**config.mk**
```make
export PLATFORM = ihp-sg13g2
export DESIGN_NAME = spi_slave
export DESIGN_NICKNAME = d
export VERILOG_FILES = /design/src/rtl/spi_pkg.sv /design/src/rtl/spi_sync.sv /design/src/rtl/spi_slave.sv
export SDC_FILE = /design/constraint.sdc
export NUM_CORES = 1
export LEC_CHECK = 0
export ABC_AREA = 1
export BUFFER_PORTS_ARGS = -buffer_cell sg13g2_buf_2
export CORE_MARGIN = 24
export CORE_UTILIZATION = 59
export DETAILED_ROUTE_END_ITERATION = 8
export GPL_TIMING_DRIVEN = 0
export PLACE_DENSITY = 0.82
export SLEW_MARGIN = 15
export SYNTH_ARGS = -nofsm -noshare
export SYNTH_HDL_FRONTEND = slang
export SYNTH_SLANG_ARGS = --single-unit
```
**constraint.sdc**
```tcl
create_clock -name clk_i -period 1.55 [get_ports clk_i]
set_clock_uncertainty 0.2 [all_clocks]
set_input_delay 0.2325 -clock clk_i [delete_from_list [all_inputs] [get_ports clk_i]]
set_output_delay 0.2325 -clock clk_i [all_outputs]
set_load 0.005 [all_outputs]
```
**src/rtl/spi_pkg.sv**
```systemverilog
// Shared types and bit-order helpers for the oversampling SPI slave.
package spi_pkg;

  localparam int BYTE_W = 8;

  typedef enum logic {IDLE, ACTIVE} spi_state_t;

  typedef struct packed {
    logic cpol;
    logic cpha;
    logic msb;
  } spi_mode_t;

  // MSB-first shifts left (new bit at 0); LSB-first shifts right (new bit at 7).
  function automatic logic [BYTE_W-1:0] rx_shift(input logic [BYTE_W-1:0] sr,
                                                 input logic bit_in,
                                                 input logic msb);
    if (msb) return {sr[BYTE_W-2:0], bit_in};
    else     return {bit_in, sr[BYTE_W-1:1]};
  endfunction

  function automatic logic tx_bit(input logic [BYTE_W-1:0] sr, input logic msb);
    return msb ? sr[BYTE_W-1] : sr[0];
  endfunction

  function automatic logic [BYTE_W-1:0] tx_next(input logic [BYTE_W-1:0] sr,
                                                input logic msb);
    if (msb) return {sr[BYTE_W-2:0], 1'b0};
    else     return {1'b0, sr[BYTE_W-1:1]};
  endfunction

endpackage

```
**src/rtl/spi_sync.sv**
```systemverilog
// Two-flop synchronizer with a history flop for edge detection.
module spi_sync (
  input  logic clk_i,
  input  logic rst_i,
  input  logic d,
  output logic q,
  output logic rise,
  output logic fall
);

  logic meta_p0;
  logic sync_p1;
  logic hist_p2;

  always_ff @(posedge clk_i) begin
    if (!rst_i) begin
      meta_p0 <= 1'b0;
      sync_p1 <= 1'b0;
      hist_p2 <= 1'b0;
    end else begin
      meta_p0 <= d;
      sync_p1 <= meta_p0;
      hist_p2 <= sync_p1;
    end
  end

  assign q    = sync_p1;
  assign rise = sync_p1 & ~hist_p2;
  assign fall = ~sync_p1 & hist_p2;

endmodule

```
**src/rtl/spi_slave.sv**
```systemverilog
// Byte-oriented SPI slave, all four CPOL/CPHA modes, oversampled in the clk_i domain.
module spi_slave
  import spi_pkg::*;
(
  input  logic              clk_i,
  input  logic              rst_i,
  input  logic              ena_i,
  input  logic              tx_ena,
  input  logic [BYTE_W-1:0] tx_data,
  input  logic              MSB,
  input  logic              CPOL,
  input  logic              CPHA,
  input  logic              CS,
  input  logic              SCK,
  input  logic              MOSI,
  output logic              MISO,
  output logic              done,
  output logic [BYTE_W-1:0] rx_data
);

  localparam logic [2:0] LAST_BIT = 3'(BYTE_W - 1);

  logic cs_q, cs_rise, cs_fall;
  logic sck_q, sck_rise, sck_fall;
  logic mosi_q, mosi_rise, mosi_fall;

  spi_sync u_sync_cs   (.clk_i(clk_i), .rst_i(rst_i), .d(CS),   .q(cs_q),   .rise(cs_rise),   .fall(cs_fall));
  spi_sync u_sync_sck  (.clk_i(clk_i), .rst_i(rst_i), .d(SCK),  .q(sck_q),  .rise(sck_rise),  .fall(sck_fall));
  spi_sync u_sync_mosi (.clk_i(clk_i), .rst_i(rst_i), .d(MOSI), .q(mosi_q), .rise(mosi_rise), .fall(mosi_fall));

  logic unused_sync;
  assign unused_sync = cs_q | sck_q | mosi_rise | mosi_fall;

  spi_state_t        state;
  spi_mode_t         mode;
  logic [2:0]        bit_cnt;
  logic [BYTE_W-1:0] rx_sr;
  logic [BYTE_W-1:0] tx_sr;

  logic              lead_edge, trail_edge, sample_edge, shift_edge;
  logic [BYTE_W-1:0] tx_load;
  logic [BYTE_W-1:0] rx_next;

  assign lead_edge   = mode.cpol ? sck_fall : sck_rise;
  assign trail_edge  = mode.cpol ? sck_rise : sck_fall;
  assign sample_edge = mode.cpha ? trail_edge : lead_edge;
  assign shift_edge  = mode.cpha ? lead_edge  : trail_edge;
  assign tx_load     = tx_ena ? tx_data : '0;
  assign rx_next     = rx_shift(rx_sr, mosi_q, mode.msb);

  always_ff @(posedge clk_i) begin
    if (!rst_i) begin
      state   <= IDLE;
      mode    <= '0;
      bit_cnt <= '0;
      rx_sr   <= '0;
      tx_sr   <= '0;
      MISO    <= 1'b0;
      done    <= 1'b0;
      rx_data <= '0;
    end else begin
      done <= 1'b0;
      case (state)
        IDLE: begin
          if (cs_rise && ena_i) begin
            state   <= ACTIVE;
            mode    <= '{cpol: CPOL, cpha: CPHA, msb: MSB};
            bit_cnt <= '0;
            rx_sr   <= '0;
            // CPHA=0 needs the first bit on the wire before the first sample edge.
            if (CPHA) begin
              tx_sr <= tx_load;
            end else begin
              MISO  <= tx_bit(tx_load, MSB);
              tx_sr <= tx_next(tx_load, MSB);
            end
          end
        end
        ACTIVE: begin
          // CS deselect takes priority over any coincident SCK edge.
          if (cs_fall || !ena_i) begin
            state   <= IDLE;
            bit_cnt <= '0;
            MISO    <= 1'b0;
          end else if (sample_edge) begin
            rx_sr   <= rx_next;
            bit_cnt <= bit_cnt + 3'd1;
            if (bit_cnt == LAST_BIT) begin
              rx_data  <= rx_next;
              done     <= 1'b1;
              // Next byte's first bit goes out on the following shift edge.
              tx_sr    <= tx_load;
              mode.msb <= MSB;
            end
          end else if (shift_edge) begin
            MISO  <= tx_bit(tx_sr, mode.msb);
            tx_sr <= tx_next(tx_sr, mode.msb);
          end
        end
        default: state <= IDLE;
      endcase
    end
  end

endmodule

```
==> summary.txt, run 1 <==
Logic synthesis
  • Multiplexer share of the synthesized area: 0
  • Seq/Total Area, Yosys: 0.460
  • Largest family of logic cells by synthesized area: simple AND/OR/NAND/NOR gates
  • Share of Yosys cell area claimed by the top area cell type: 0.460
  • Area fraction in compound gates after synthesis: 0.123
  • Predominant post-synthesis flop cell: dfrbpq_1
  • Synthesized cell area: 4370 um2
  • FF+latch count, synth: 41
  • Syn avg cell area: 13.2 um2
  • Area share of xor/xnor cells in the synthesized design: 0
  • Simple-gate area share of the yosys netlist: 0.326
  • Synth cell types: 24
  • Top cells by area, synth: dfrbpq_1 (46%), nor2_1 (11%), nand2_1 (9.6%)
  • Synth area leader: dfrbpq_1
  • YS warnings: 1
  • Syn Inst Count: 332

Power
  • PD cells: 396 nW/um2
  • Clock share of power: 0.223
  • Worst vdd ir: 4.70 mV
  • Net Sw Frac: 0.169
  • Pint: 1.75 mW
  • Net Sw Power: 356 uW
  • Logic gate share of total power: 0.083
  • Seq pwr share: 0.695
  • P_leak: 138 nW

Timing
  • Period minus WS final: 1.44 ns
  • Worst slew margin: 0.920
  • Setup violators final: 0
  • F_max: 0.694 GHz
  • Worst slew pin tran: 0.200 ns
  • Max-fanout violation count: 0
  • Final Max Slew Viols: 0
  • Tcrit/Tclk final: 0.929
  • Final Hold Fails: 0

Routing
  • Total number of vias: 2,314
  • Total Routed Length: 8.02 mm
  • ANT nets after route: 0
  • DRT Pass-1 Iters: 4
  • 1st-iter DRT viols: 184
  • DR DRC count: 0
  • Via/cell ratio: 5.30
  • Avg WL per Cell: 18.4 um

Die
  • # rows: 22
  • Die H: 134 um
  • Chip Width: 134 um
  • Die area: 18,000 um2
  • Initial Utilization: 0.611
  • Num tapcells: 0
  • Core Area: 7150 um2
  • IO Count: 28

Run
  • Max Cap Viol: 0

Global routing
  • Vias in the first global route: 2,231
  • GR Util All Layers: 0.0631
  • Largest net degree at the start of global routing: 9
  • First-pass GRT wire length: 13.0 mm
  • Initial antenna violation count: 0
  • GRT overflow: 0

Worst setup path
  • Cell family with most CP delay: buffers and inverters
  • Reg2reg end: tx_sr[6]
  • Reg-to-reg slack, setup: 0.11 ns
  • Endpoint type of the worst setup path: register
  • Most common cell on crit path: buf_4
  • R2r startpoint: state
  • Worst EP arrival: 1.34 ns
  • Crit path from: state
  • Levels on crit path: 13
  • Slowest-stage cell, CP: dfrbpq_1
  • WP data required: 1.45 ns
  • Slowest cell delay on critical path: 0.19 ns
  • Critical Path End: tx_sr[6]
  • CP Launch Type: register
  • Worst-path cell chain: buf_8, buf_4, inv_4, nor2_2, nor2_2, buf_4, nor2_2, nand2_2, buf_4, buf_4, nand2_2, nand2_1, nor2_1
  • Bufs and invs on worst path: 6
  • Critical path type: reg -> reg
  • Critical path peak fanout: 8
  • FF-to-FF path depth: 13

Cells and area
  • Fin area: 5330 um2
  • Share of cells above drive strength 1: 0.174
  • Ant. Diodes: 0
  • Nets@finish: 450
  • Area grow syn2layout: 22.0%
  • Fillers: 346
  • Final Util: 0.746

Placement
  • Port-buffer cells: 26
  • Placer Congestion: 0.477
  • Placed Area: 5000 um2
  • HPWL after detailed placement: 6.23 mm

Min path
  • Hold WC Path Type: in -> reg

CTS
  • CTS H-tree lvls: 3
  • Reg clk slew, reported paths: 0.05 ns
  • Num Clock Sinks: 41
  • Clock buffer depth: 2
  • TritonCTS buffer count: 9
  • Skew-Pair Late Insertion Delay: 0.22 ns
  • CTS Root Cell: buf_4
  • CTS tree: done

Outcome
  • Status: complete, no violations
[power groups by stage]
stage / clock network [mW] / registers (mW) / logic (mW)
3_3_place_gp: 0 / 1.48 / 0.149
4_1_cts: 0.487 / 1.46 / 0.168
2_1_floorplan: 0 / 1.48 / 0.109
5_1_grt: 0.532 / 1.46 / 0.195
6_report: 0.470 / 1.47 / 0.174
3_5_place_dp: 0 / 1.48 / 0.159
[flip-flops by register name, summed over array words and instances (netlist names), 3 cells and up]
name	flops
rx_data	8
rx_sr	8
tx_sr	8
bit_cnt	3
mode	3
[worst min-delay path: cells and delay by family]
kind	cells	cell delay [ns]
buf+inv	1	0.09
simple gates	2	0.08
[repair_timing]
action | CTS | global route
setup endpoints to repair | 26 | 25
resized for setup | 8 | 13
hold endpoints to repair | 3 | 0
hold buffers | 3 | 0
setup buffers | 4 | 3
pin swaps | 3 | 3
[routing by layer]
metal   part of all wire  vias up  wire (um)  GRT usage
Metal3              0.41       87       3270     0.0941
Metal2              0.53      976       4280      0.167
Metal1                 -     1246          -          -
Metal5            0.0059        -         47          0
Metal4             0.054        5        433          0
[per-stage QoR]
stage               hold WS, ns  setup TNS, ns  setup slack [ns]  power [mW]  instances
finish                  0.00981              0             0.110        2.11        437
global route            0.00918     -0.0000531        -0.0000531        2.19        437
CTS                     0.00782              0            0.0177        2.12        435
detailed placement       0.0491          -4.36            -0.303        1.64        412
global placement         0.0486              0            0.0788        1.63        398
floorplan                0.0412              0             0.325        1.59        372
[how the worst min path moves through the flow]
stage / to / slack, ns / start / cells past startpoint
final: tx_sr[1] / 0.01 / rst_i / 3
after global routing: tx_sr[1] / 0.009 / rst_i / 3
after CTS: tx_sr[0] / 0.008 / rst_i / 3
after detailed placement: u_sync_mosi.q / 0.05 / u_sync_mosi.meta_p0 / 2
after global placement: u_sync_mosi.q / 0.05 / u_sync_mosi.meta_p0 / 2
after floorplan: u_sync_cs.q / 0.04 / u_sync_cs.meta_p0 / 2
[Yosys cell counts, types with 2 or more instances]
| master | number |
|---|---|
| a21oi_1 | 20 |
| a22oi_1 | 14 |
| buf_1 | 6 |
| buf_2 | 3 |
| buf_4 | 2 |
| buf_8 | 2 |
| dfrbpq_1 | 41 |
| inv_1 | 38 |
| inv_2 | 4 |
| nand2_1 | 58 |
| nand2_2 | 7 |
| nand2b_1 | 2 |
| nand3_1 | 19 |
| nor2_1 | 67 |
| nor2_2 | 6 |
| nor2b_1 | 14 |
| nor3_1 | 2 |
| o21ai_1 | 21 |
[layout by cell type (no fill, tap or decap), types with 2 or more instances in the layout]
| cell | Yosys | layout |
|---|---|---|
| nor2_2 | 6 | 7 |
| a21oi_1 | 20 | 20 |
| dfrbpq_1 | 41 | 39 |
| nand3_1 | 19 | 19 |
| inv_1 | 38 | 45 |
| tiehi | 1 | 41 |
| a22oi_1 | 14 | 14 |
| nand2_2 | 7 | 7 |
| dfrbpq_2 | 0 | 2 |
| buf_8 | 2 | 3 |
| nand2b_1 | 2 | 2 |
| nor2_1 | 67 | 66 |
| nor3_1 | 2 | 2 |
| o21ai_1 | 21 | 21 |
| buf_2 | 3 | 35 |
| inv_2 | 4 | 4 |
| nor2b_1 | 14 | 14 |
| dlygate4sd3_1 | 0 | 3 |
| buf_1 | 6 | 14 |
| buf_4 | 2 | 16 |
| nand2_1 | 58 | 58 |
[kinds of logic after synthesis]
group	Yosys count
flip-flops	41
AND/OR/NAND/NOR	178
buffers and inverters	56
AO/OA/AOI/OAI	56
other	1
[final cells by class]
class	count	area (um2)	area share
sequential	41	2010	0.378
multi-input combinational	234	1960	0.368
timing repair buffer	50	501	0.0940
tie	41	298	0.0558
inverter	43	247	0.0463
buffer	12	140	0.0262
clock buffer	9	131	0.0245
clock inverter	7	38.1	0.00715
(Power assumes the default switching activity.)
==> run 2, diff against run 1 <==
--- a/config.mk
+++ b/config.mk
@@ -5,7 +5,6 @@
 export SDC_FILE = /design/constraint.sdc
 export NUM_CORES = 1
 export LEC_CHECK = 0
-export ABC_AREA = 1
 export BUFFER_PORTS_ARGS = -buffer_cell sg13g2_buf_2
 export CORE_MARGIN = 24
 export CORE_UTILIZATION = 59
==> run 2 against run 1 <==
Compared with the run above: first-iteration DRC count down 2.7%; hold slack better by 0.019 ns; non-clock buffer count up 13; routed wire length up 4.9%; setup slack worse by 0.062 ns; core utilization up 2.1 points; critical path type unchanged; largest power group unchanged.
==> summary.txt, run 2 <==
Outcome
  • Status: complete, no violations

Cells and area
  • Share of cells above drive strength 1: 0.188 (+0.0144)
  • Fillers: 313 (-9.5%)
  • Largest regs: rx_data x8, rx_sr x8, tx_sr x8
  • Most frequent cells in the layout: tiehi (41), dfrbpq_1 (38), buf_2 (32)
  • Commonest non-fill, non-tap cell in the layout: tiehi
  • Final Util: 0.767 (+0.0212)
  • Ant. Diodes: 0 (unchanged)
  • Area grow syn2layout: 22.9%
  • Nets@finish: 406 (-9.8%)

Power
  • Logic gate share of total power: 0.083 (about the same)
  • Worst vdd ir: 3.75 mV (-20%)
  • Pint: 1.76 mW (+0.46%)
  • Net Sw Frac: 0.168 (-0.000243)
  • Clock share of power: 0.229 (+0.006)
  • Seq pwr share: 0.688 (-0.007)
  • P_leak: 141 nW (+2.1%)
  • Net Sw Power: 357 uW (+0.28%)
  • PD cells: 380 nW/um2 (-4.0%)

Logic synthesis
  • Synth cell count leaders: dfrbpq_1 (41), nand2b_1 (29), nand2_1 (26)
  • YS warnings: 1 (unchanged)
  • FF+latch count, synth: 41 (unchanged)
  • Seq/Total Area, Yosys: 0.443 (-0.0166)
  • Predominant post-synthesis flop cell: dfrbpq_1
  • Syn Inst Count: 282 (-15%)
  • Syn avg cell area: 16.1 um2 (+22%)
  • Synth area leader: dfrbpq_1
  • Synthesized cell area: 4530 um2 (+3.7%)
  • Top-count cell post-synth: dfrbpq_1
  • Share of Yosys cell area claimed by the top area cell type: 0.443 (-0.0166)
  • Top cells by area, synth: dfrbpq_1 (44%), mux2_1 (10%), nand2b_1 (5.8%)
  • Synth cell types: 31 (+29%)

Routing
  • Via/cell ratio: 5.65 (+6.8%)
  • DRT Pass-1 Iters: 4 (unchanged)
  • Total Routed Length: 8.42 mm (+4.9%)
  • ANT nets after route: 0 (unchanged)
  • Avg WL per Cell: 21.4 um (+17%)
  • DR DRC count: 0 (unchanged)
  • 1st-iter DRT viols: 179 (-2.7%)
  • Total number of vias: 2,222 (-4.0%)

Worst setup path
  • Reg2reg end: tx_sr[7]
  • Endpoint type of the worst setup path: register
  • Critical path type: reg -> reg
  • Reg-to-reg slack, setup: 0.05 ns (-0.06 ns)
  • Worst EP arrival: 1.42 ns (+0.08 ns)
  • Critical path peak fanout: 8 (unchanged)
  • WP data required: 1.47 ns (+0.02 ns)
  • R2r startpoint: mode[2]
  • FF-to-FF path depth: 8 (-5)
  • CP Launch Type: register

Timing
  • Final Hold Fails: 0 (unchanged)
  • Worst slew margin: 0.910 (-0.0102)
  • Final setup TNS: 0 ns (unchanged)
  • Worst slew pin tran: 0.226 ns (+0.0255 ns)
  • Setup violators final: 0 (unchanged)
  • RSZ-0062 raised after global routing: yes
  • F_max: 0.666 GHz (-4.1%)
  • Final Max Slew Viols: 0 (unchanged)
  • Tcrit/Tclk final: 0.969 (+0.0398)
  • Max-fanout violation count: 0 (unchanged)
  • Period minus WS final: 1.50 ns (+0.0617 ns)

Min path
  • Hold_sp: MSB
  • Hold WC Path Type: in -> reg
  • Worst min-delay path endpoint: mode[0]
  • Hold depth: 3 (unchanged)

Placement
  • Port-buffer cells: 23 (-12%)
  • Placer Congestion: 0.445 (-6.8%)
  • HPWL after detailed placement: 6.38 mm (+2.4%)

Global routing
  • GR Util All Layers: 0.0653 (+0.00217)
  • Initial antenna violation count: 0 (unchanged)
  • Vias in the first global route: 2,266 (+1.6%)
  • Largest net degree at the start of global routing: 9 (unchanged)
  • GRT overflow: 0 (unchanged)
  • First-pass GRT wire length: 13.4 mm (+3.2%)

CTS
  • Num Clock Sinks: 41 (unchanged)
  • CTS Root Cell: buf_4
  • Clock buffer depth: 2 (unchanged)
  • TritonCTS buffer count: 9 (unchanged)
  • Skew-Pair Late Insertion Delay: 0.23 ns (about the same)
  • CTS tree: done
  • Reg clk slew, reported paths: 0.05 ns (about the same)
  • CTS H-tree lvls: 3 (unchanged)

Die
  • # rows: 22 (unchanged)
  • Chip Width: 136 um (+1.2%)
  • Core Area: 7260 um2 (+1.7%)
  • Die area: 18,400 um2 (+2.4%)
  • Num tapcells: 0 (unchanged)
  • IO Count: 28 (unchanged)
  • Initial Utilization: 0.624 (+0.0124)
  • Die H: 136 um (+1.2%)

Run
  • Max Cap Viol: 0 (unchanged)
-- run 2: cell count changes after synthesis, sizes merged, moves of 5 or more --
cell / delta
a221oi: +9
a22oi: -12
and2: +11
and3: +11
buf: +5
inv: -29
mux2: +29
nand2: -39
nand2b: +27
nand3: -12
nor2: -56
nor2b: -10
nor3: +8
-- run 2: cells by family (layout without fill, tap and decap cells) --
logic type,Yosys count,count (layout),share of synthesized area
AOI/OAI and AO/OA,52,52,0.125
DFF,41,41,0.443
buffers and inverters,34,105,0.0625
xor gates and xnor gates,1,1,0.00320
and+or+nand+nor,124,124,0.247
other,1,41,0.00160
muxes,29,29,0.118
-- run 2: power by group through the flow --
stage	Combinational (mW)	Sequential (mW)	Clock, mW
after detailed placement	0.157	1.47	0
after global routing	0.193	1.46	0.544
after floorplan	0.112	1.47	0
final	0.176	1.46	0.485
after global placement	0.147	1.47	0
after CTS	0.165	1.46	0.500
-- run 2: metrics by stage --
step / cells / hold WS [ns] / area [um2] / setup WS (ns) / total power, mW
after floorplan: 322 / 0.0490 / 4820 / 0.133 / 1.58
after global placement: 345 / 0.0517 / 5030 / -0.0934 / 1.62
after detailed placement: 363 / 0.0521 / 5160 / -0.230 / 1.63
after CTS: 388 / 0.0136 / 5460 / 0.00322 / 2.12
after global routing: 393 / 0.0223 / 5570 / -0.0137 / 2.19
final: 393 / 0.0287 / 5570 / 0.0479 / 2.12
-- run 2: worst max-delay path by stage --
stage | from | end | depth (start not counted)
floorplan | mode[2] | tx_sr[0] | 7
global placement | mode[2] | rx_sr[1] | 5
detailed placement | state | rx_data[7] | 8
CTS | mode[2] | rx_data[4] | 8
global route | mode[2] | rx_sr[6] | 7
finish | mode[2] | tx_sr[7] | 8
-- run 2: worst max-delay path: stages (launching register included) --
cell and delay, ns:
dfrbpq_2 0.20, xor2_1 0.14, mux2_2 0.21, buf_8 0.09
and3_2 0.10, buf_8 0.08, buf_4 0.09, or4_1 0.19
and3_1 0.08
-- run 2: cell type report --
type / instances / area (um2) / area share
multi-input cells: 206 / 2260 / 0.406
flip-flops and latches: 41 / 2010 / 0.361
repair buffers: 55 / 548 / 0.0983
tie cells: 41 / 298 / 0.0534
plain buffers: 20 / 207 / 0.0371
clock buffers: 9 / 131 / 0.0234
inverters: 14 / 76.2 / 0.0137
clock inverters: 7 / 38.1 / 0.00684
-- run 2: what timing repair did --
action / CTS / global route
endpoints found under the hold margin: 4 / 0
hold buffers: 4 / 0
endpoints found under the setup margin: 26 / 23
pin swaps: 4 / 6
setup buffers: 5 / 6
resized for setup: 7 / 19
-- run 2: metal layers --
metal / routed length, um / part of all wire / track usage / up-vias
Metal3: 3440 / 0.41 / 0.0990 / 65
Metal4: 358 / 0.043 / 0 / 0
Metal2: 4630 / 0.55 / 0.170 / 983
Metal5: 0 / 0 / 0 / -
Metal1: - / - / - / 1174
